===== src/rtl/cdm16_irq_ctrl.sv =====
// Purpose: prioritising interrupt controller for cdm16 (mask, edge/level, nested in-service, EOI).
// Latency: irq/int_vec combinational from registered state; edge requests pend one falling edge after the rising edge.
// Backpressure: none; a request is held until the core acks it or software masks/clears it.
module cdm16_irq_ctrl #(
    parameter int         N_SRC          = 8,
    parameter logic [5:0] RESET_VEC_BASE = 6'd16
) (
    input  logic             input_clock,
    input  logic             reset,
    input  logic [N_SRC-1:0] src,
    output logic             irq,
    output logic [5:0]       int_vec,
    input  logic             iack,
    input  logic             cfg_sel,
    input  logic             cfg_we,
    input  logic [1:0]       cfg_addr,
    input  logic [15:0]      cfg_wdata,
    output logic [15:0]      cfg_rdata
);

    logic [N_SRC-1:0] mask;
    logic [N_SRC-1:0] edge_en;
    logic [N_SRC-1:0] pend;
    logic [N_SRC-1:0] isr;
    logic [5:0]       vec_base;
    logic [N_SRC-1:0] src_q;

    logic [N_SRC-1:0] req;
    logic [N_SRC-1:0] edge_set;
    logic [3:0]       win;
    logic             win_vld;
    logic [3:0]       isr_top;
    logic             ack;
    logic [N_SRC-1:0] ack_set;
    logic [N_SRC-1:0] isr_low;
    logic             cfg_wr;
    logic             eoi;
    logic [N_SRC-1:0] w1c;
    logic [N_SRC-1:0] pend_nxt;
    logic [N_SRC-1:0] isr_nxt;

    // Effective requests: edge sources come from the pending latch, level sources straight from the sampled line.
    always_comb begin
        req      = mask & ((edge_en & pend) | (~edge_en & src_q));
        edge_set = edge_en & ~src_q & src;
    end

    // Priority encoders: lowest-index request wins; isr_top is N_SRC when nothing is in service.
    always_comb begin
        win     = 4'(N_SRC);
        win_vld = 1'b0;
        isr_top = 4'(N_SRC);
        isr_low = '0;
        for (int i = N_SRC - 1; i >= 0; i--) begin
            if (req[i]) begin
                win     = 4'(i);
                win_vld = 1'b1;
            end
            if (isr[i]) begin
                isr_top    = 4'(i);
                isr_low    = '0;
                isr_low[i] = 1'b1;
            end
        end
    end

    // Core-facing outputs: only strictly higher priority than the in-service level may interrupt.
    always_comb begin
        irq     = win_vld && (win < isr_top);
        int_vec = irq ? (vec_base + {2'b00, win}) : vec_base;
    end

    // Next-state for PEND and ISR: edge set beats clears; EOI clear is applied before the ack set.
    always_comb begin
        cfg_wr  = cfg_sel && cfg_we;
        eoi     = cfg_wr && (cfg_addr == 2'd3) && cfg_wdata[15];
        ack     = iack && irq;
        ack_set = '0;
        w1c     = '0;
        for (int i = 0; i < N_SRC; i++) begin
            ack_set[i] = ack && (win == 4'(i));
            w1c[i]     = cfg_wr && (cfg_addr == 2'd2) && cfg_wdata[i];
        end
        pend_nxt = (pend & ~w1c & ~(ack_set & edge_en)) | edge_set;
        isr_nxt  = (isr & ~(eoi ? isr_low : '0)) | ack_set;
    end

    // State registers update on the falling edge, shared with the core.
    always_ff @(negedge input_clock) begin
        if (reset) begin
            mask     <= '0;
            edge_en  <= '0;
            pend     <= '0;
            isr      <= '0;
            vec_base <= RESET_VEC_BASE;
            src_q    <= '0;
        end else begin
            src_q <= src;
            pend  <= pend_nxt;
            isr   <= isr_nxt;
            if (cfg_wr && (cfg_addr == 2'd0)) mask    <= cfg_wdata[N_SRC-1:0];
            if (cfg_wr && (cfg_addr == 2'd1)) edge_en <= cfg_wdata[N_SRC-1:0];
            if (cfg_wr && (cfg_addr == 2'd3)) vec_base <= cfg_wdata[5:0];
        end
    end

    // Register read mux; unused high bits read zero and the bus is quiet when not selected.
    always_comb begin
        cfg_rdata = '0;
        if (cfg_sel) begin
            case (cfg_addr)
                2'd0: for (int i = 0; i < N_SRC; i++) cfg_rdata[i] = mask[i];
                2'd1: for (int i = 0; i < N_SRC; i++) cfg_rdata[i] = edge_en[i];
                2'd2: for (int i = 0; i < N_SRC; i++) cfg_rdata[i] = pend[i];
                default: begin
                    cfg_rdata[5:0] = vec_base;
                    for (int i = 0; i < N_SRC; i++) cfg_rdata[8+i] = isr[i];
                end
            endcase
        end
    end

endmodule

===== config.mk =====
export PLATFORM = ihp-sg13g2
export DESIGN_NAME = cdm16_irq_ctrl
export DESIGN_NICKNAME = d
export VERILOG_FILES = /design/src/rtl/cdm16_irq_ctrl.sv
export SDC_FILE = /design/constraint.sdc
export NUM_CORES = 1
export LEC_CHECK = 0
export BUFFER_PORTS_ARGS = -buffer_cell sg13g2_buf_4
export CAP_MARGIN = 20
export CORE_MARGIN = 20
export CORE_UTILIZATION = 52
export CTS_CLUSTER_DIAMETER = 80
export CTS_CLUSTER_SIZE = 4
export DETAILED_ROUTE_END_ITERATION = 10
export GPL_ROUTABILITY_DRIVEN = 0
export HOLD_SLACK_MARGIN = 0.02
export PLACE_DENSITY = 0.79
export SYNTH_ARGS = -nofsm -noshare
export SYNTH_HDL_FRONTEND = slang
export SYNTH_SLANG_ARGS = --single-unit
export TNS_END_PERCENT = 30

===== constraint.sdc =====
create_clock -name input_clock -period 1.5 [get_ports input_clock]
set_input_delay 0.15 -clock input_clock [delete_from_list [all_inputs] [get_ports input_clock]]
set_output_delay 0.15 -clock input_clock [all_outputs]
set_load 0.03 [all_outputs]

==> flow_metrics.tcl, run 1 <==
set metrics [dict create \
    wl_metal3_um 6870 \
    grt_max_degree 9 \
    tap-cell-count 0 \
    synth_top_flop_cell "dfrbpq_1" \
    die_y_um 140 \
    root_buffer "buf_4" \
    std_cell_rows 25 \
    worst_slack_ns -1.52 \
    drtPass1Iterations 5 \
    die_w_um 140 \
    cts_max_level 3 \
    hp-start "src_q[1]" \
    critPathLaunch "edge_en[5]" \
    cts_buffer_depth 2 \
    clkSinkCount 46 \
    grt_pass1_vias 3673 \
    endpoint_kind "primary output" \
    synth_cell_types 32 \
    antennaDiodeCount 0 \
    yosys-top-cells-area "dfrbpq_1 (43%), nand2_1 (7.7%), a21oi_1 (5.4%)" \
    timing.rr.start "edge_en[5]" \
    cts_tree "built" \
    clk_latency_ns 0.26 \
    ant_nets 0 \
    grtUsagemetal3_pct 14.8 \
    violations "setup timing" \
    hp-class "flip-flop to flip-flop" \
    hold_violations 0 \
    synth.ff_latch_count 46 \
    avgSynthCellArea_um2 15.5 \
    yosys_warnings 1 \
    p_leak_uw 0.159 \
    tightest_slew_ns 0.300 \
    syn-instance-count 339 \
    drv_fanout 0 \
    grt_busiest_layer "Metal2" \
    dieArea_mm2 0.0197 \
    criticalPathCategory "flip-flop to primary output" \
    final_cells 619 \
    drc 0 \
    routedLengthmetal2_um 8440 \
    drtIter0Drc 469 \
    dp_cells 536 \
    syn_area_mm2 0.00525 \
    wl_per_cell_um 30.4 \
    hold_slack_ns 0.332 \
    seq_area_frac_synth_pct 42.9 \
    grt_usage_pct 11.4 \
    clk_pin_slew_ns 0.04 \
    required_ns 1.35 \
    portBuffers 46 \
    peakVddDrop_mv 6.45 \
    rsz0062_at_grt "yes" \
    drive_above_1_share_pct 26.5 \
    slew_viol_final 0 \
    path_max_fanout 3 \
    via_per_inst 6.57 \
    wl_metal4_um 3350 \
    coreArea_mm2 0.00943 \
    cp.arrival_ns 2.87 \
    final.fill_count 289 \
    power.density_mw_per_mm2 353 \
    max_cap_violations 0 \
    outcome "complete, but fails checks" \
    report.final.setup_viol 42 \
    nNetsFinal 650 \
    antenna_found_initial 0 \
    ioPinCount 54 \
    grt_use_metal2_pct 30.2 \
    wirelength_um 18800 \
    grt_pass1_wl_um 25000 \
    place_hpwl_um 10300 \
    metal4_usage_pct 2.73 \
    yosysTopAreaCell "dfrbpq_1" \
    via_count 4068 \
    grt_overflow 0 \
    start_kind "flip-flop" \
    syn_to_final_growth_pct 57.3 \
    numCtsBuffers 9 \
    skew_ns 0.0326 \
    synth_top_area_share_pct 42.9 \
    max_slew_margin_pct 88.1 \
    start_util_pct 55.6 \
]
[registers in the layout, indices dropped and copies added, names as in the netlist]
name	cells
isr	8
vec_base	6
pend	8
src_q	8
mask	8
edge_en	8
[placed cells by master, fill, tap and decap left out, drive strengths merged]
cell type,instances
inv,58
mux4,6
and3,1
nand3b,9
tiehi,46
nor2b,12
or2,1
and2,24
a221oi,9
nor2,14
nand4,11
nand2,57
and4,3
o21ai,15
dfrbpq,46
xor2,1
buf,204
or3,1
nand2b,20
nor4,1
a22oi,8
nand3,8
a21oi,32
mux2,10
a21o,5
xnor2,8
nor3,9
[area by class of cell]
| cell class | count | area [um2] | share of cell area (%) |
|---|---|---|---|
| clock inverters | 48 | 261 | 3.16 |
| inverters | 10 | 59.9 | 0.725 |
| flip-flops and latches | 46 | 2300 | 27.8 |
| multi-input cells | 265 | 2820 | 34.2 |
| repair buffers | 195 | 2360 | 28.5 |
| tie cells | 46 | 334 | 4.04 |
| clock buffers | 9 | 131 | 1.58 |
[metal layers]
metal,up-vias,share of wire (%)
Metal5,-,0.82
Metal4,29,18
Metal3,465,37
Metal2,1825,45
Metal1,1749,-
[where the power goes]
part / internal [uW] / total [uW] / switching [uW]
registers: 1690 / 1700 / 11.7
logic: 163 / 322 / 159
clock network: 323 / 895 / 571
total: 2170 / 2920 / 742
[path summary, 6_finish.rpt]
path           endpoint  slack [ns]  cells past startpoint
min             pend[1]        0.33                      2
max          int_vec[5]       -1.52                     12
min reg2reg     pend[1]        0.33                      2
max reg2reg     pend[4]       -0.53                     17
[worst max-delay path, cell delays in order, from the launching register on]
cell	delay (ns)
dfrbpq_1	0.20
mux2_1	0.21
buf_1	0.08
a22oi_1	0.14
nand2b_2	0.10
a21o_1	0.16
a221oi_1	0.17
buf_2	0.14
nor3_2	0.04
o21ai_1	0.17
nand4_1	0.19
xnor2_1	0.14
buf_4	0.14
[cell usage after synthesis (9+ instances only)]
| master | count |
|---|---|
| dfrbpq_1 | 46 |
| mux2_1 | 9 |
| nor2_1 | 14 |
| nand4_1 | 11 |
| nand2b_1 | 20 |
| o21ai_1 | 15 |
| a21oi_1 | 31 |
| and2_1 | 24 |
| nand3b_1 | 9 |
| nand2_1 | 56 |
| nor3_1 | 9 |
| inv_1 | 11 |
| nor2b_1 | 12 |
| a221oi_1 | 9 |
| buf_1 | 13 |
[repair_timing]
action | CTS | global route
resized for setup | 72 | 42
hold endpoints to repair | 0 | 0
setup endpoints to repair | 39 | 45
hold buffers | 0 | 0
setup buffers | 32 | 15
pin swaps | 33 | 24
[through the flow]
step | setup TNS (ns) | instance area (um2) | worst slack (ns) | power, uW | util (%)
2_1_floorplan | -11.64 | 5620 | -0.950 | 1980 | -
6_report | -21.10 | 8260 | -1.52 | 2920 | 87.5
5_1_grt | -22.76 | 8260 | -1.61 | 2990 | 87.5
3_3_place_gp | -13.20 | 7090 | -0.979 | 2090 | 75.1
3_5_place_dp | -15.06 | 7090 | -1.01 | 2090 | 75.1
4_1_cts | -15.43 | 8060 | -1.24 | 2780 | 85.4
[cells by family after synthesis]
kind of cell,after synthesis,synth area share [%]
buffers and inverters,27,4.29
flip-flops,46,42.9
other,1,0.138
XOR/XNOR,9,2.49
AND/OR/NAND/NOR,171,28.7
multiplexers,16,7.85
AO/OA/AOI/OAI,69,13.6
Note: power is estimated with default switching activity, not from simulation.
==> run 2: changes to the inputs <==
- RECOVER_POWER: default -> 25
==> flow_metrics.tcl, run 2 (synthesized netlist as in run 1, its figures left out) <==
set metrics [dict create \
    postPlaceCellArea_mm2 0.00709 \
    min_to "pend[1]" \
    peakVddDrop_mv 6.45 \
    grt_usage_pct 11.4 \
    tightest_slew_ns 0.306 \
    nNetsFinal 650 \
    endpoint_kind "primary output" \
    rsz0062_at_grt "yes" \
    via_per_inst 6.52 \
    start_kind "flip-flop" \
    slew_viol_final 0 \
    die_w_um 140 \
    clkSinkCount 46 \
    hp-start "src_q[1]" \
    clk_latency_ns 0.26 \
    cts_max_level 3 \
    grt_pass1_wl_um 25000 \
    power.density_mw_per_mm2 353 \
    drtPass1Iterations 4 \
    dieArea_mm2 0.0197 \
    clk_pin_slew_ns 0.04 \
    wirelength_um 18700 \
    dp_cells 536 \
    via_count 4034 \
    skew_ns 0.0327 \
    cts_buffer_depth 2 \
    hp-class "flip-flop to flip-flop" \
    outcome "complete, but fails checks" \
    final_cells 619 \
    worst_slack_ns -1.52 \
    required_ns 1.35 \
    p_leak_uw 0.160 \
    wl_per_cell_um 30.3 \
    whs_path_depth 2 \
    cp.arrival_ns 2.87 \
    drtIter0Drc 454 \
    wl_metal3_um 6890 \
    place_ws_ns -1.01 \
    max_slew_margin_pct 87.8 \
    hold_violations 0 \
    place_hpwl_um 10300 \
    root_buffer "buf_4" \
    criticalPathCategory "flip-flop to primary output" \
    die_y_um 140 \
    syn_to_final_growth_pct 57.0 \
    routedLengthmetal2_um 8540 \
    rrSetupSlack_ns -0.54 \
    wl_metal4_um 3220 \
    start_util_pct 55.6 \
    std_cell_rows 25 \
    cts_tree "built" \
    antenna_found_initial 0 \
    grt_overflow 0 \
    coreArea_mm2 0.00943 \
    antennaDiodeCount 0 \
    cts_hold_buf 0 \
    ant_nets 0 \
    ff2ff_path_depth 17 \
    portBuffers 46 \
    final_area_mm2 0.00824 \
    hold_slack_ns 0.332 \
    tap-cell-count 0 \
    timing.rr.start "edge_en[5]" \
    max_cap_violations 0 \
    drv_fanout 0 \
    mostFrequentLayoutCells "buf_1 (90), inv_1 (55), nand2_1 (52), tiehi (46), buf_4 (44)" \
    numCtsBuffers 9 \
    ioPinCount 54 \
    report.final.setup_viol 43 \
    final_common_cell "buf_1" \
    drc 0 \
    grt_pass1_vias 3673 \
    violations "setup timing" \
    grt_max_degree 9 \
    regToRegEndpoint "pend[4]" \
    path_max_fanout 3 \
    final.fill_count 290 \
    drive_above_1_share_pct 26.0 \
]
-- run 2: changes by cell type in the layout (fill, tap and decap cells not counted) --
cell and delta:
buf_1 +3, buf_2 -1, buf_4 -2
-- run 2: metrics by stage --
| stage | utilization, % | TNS (ns) | power (uW) |
|---|---|---|---|
| 2_1_floorplan | - | -11.64 | 1980 |
| 4_1_cts | 85.4 | -15.43 | 2780 |
| 6_report | 87.4 | -21.39 | 2910 |
| 3_3_place_gp | 75.1 | -13.20 | 2090 |
| 3_5_place_dp | 75.1 | -15.06 | 2090 |
| 5_1_grt | 87.4 | -22.77 | 2990 |
-- run 2: what timing repair did --
item	in CTS	in global routing
cloned	0	0
endpoints found under the setup margin	39	45
resized for setup	72	42
endpoints found under the hold margin	0	0
setup buffers	32	15
pin swaps	33	24
-- run 2: cell type report --
type                       count  area [um2]  area share, %
multi-input combinational    265        2820           34.2
timing repair buffer         195        2340           28.4
clock inverter                48         261           3.17
tie                           46         334           4.05
clock buffer                   9         131           1.58
sequential                    46        2300           27.8
inverter                      10        59.9          0.726
-- run 2: worst max-delay path by stage --
stage / from / to / slack, ns
3_3_place_gp: edge_en[6] / int_vec[5] / -0.98
4_1_cts: edge_en[6] / int_vec[5] / -1.24
6_report: edge_en[5] / int_vec[5] / -1.52
2_1_floorplan: edge_en[6] / int_vec[5] / -0.95
3_5_place_dp: edge_en[6] / int_vec[5] / -1.01
5_1_grt: edge_en[5] / int_vec[5] / -1.61
-- run 2: report_power, final --
part	total [uW]	internal [uW]	switching, uW
registers	1700	1690	11.7
logic	320	161	159
clock network	890	323	567
-- run 2: per-layer routing --
layer,vias up,share of wire [%],track usage (%)
Metal1,1753,-,-
Metal4,12,17,2.73
Metal3,437,37,14.8
Metal5,-,0.41,0.0910
Metal2,1832,46,30.2
-- run 2: critical path, stage by stage, from the launching register on --
cell and delay, ns:
dfrbpq_1 0.21, mux2_1 0.21, buf_1 0.09, a22oi_1 0.14, nand2b_2 0.10, a21o_1 0.16
a221oi_1 0.17, buf_2 0.14, nor3_2 0.04, o21ai_1 0.17, nand4_1 0.19, xnor2_1 0.14
buf_4 0.14
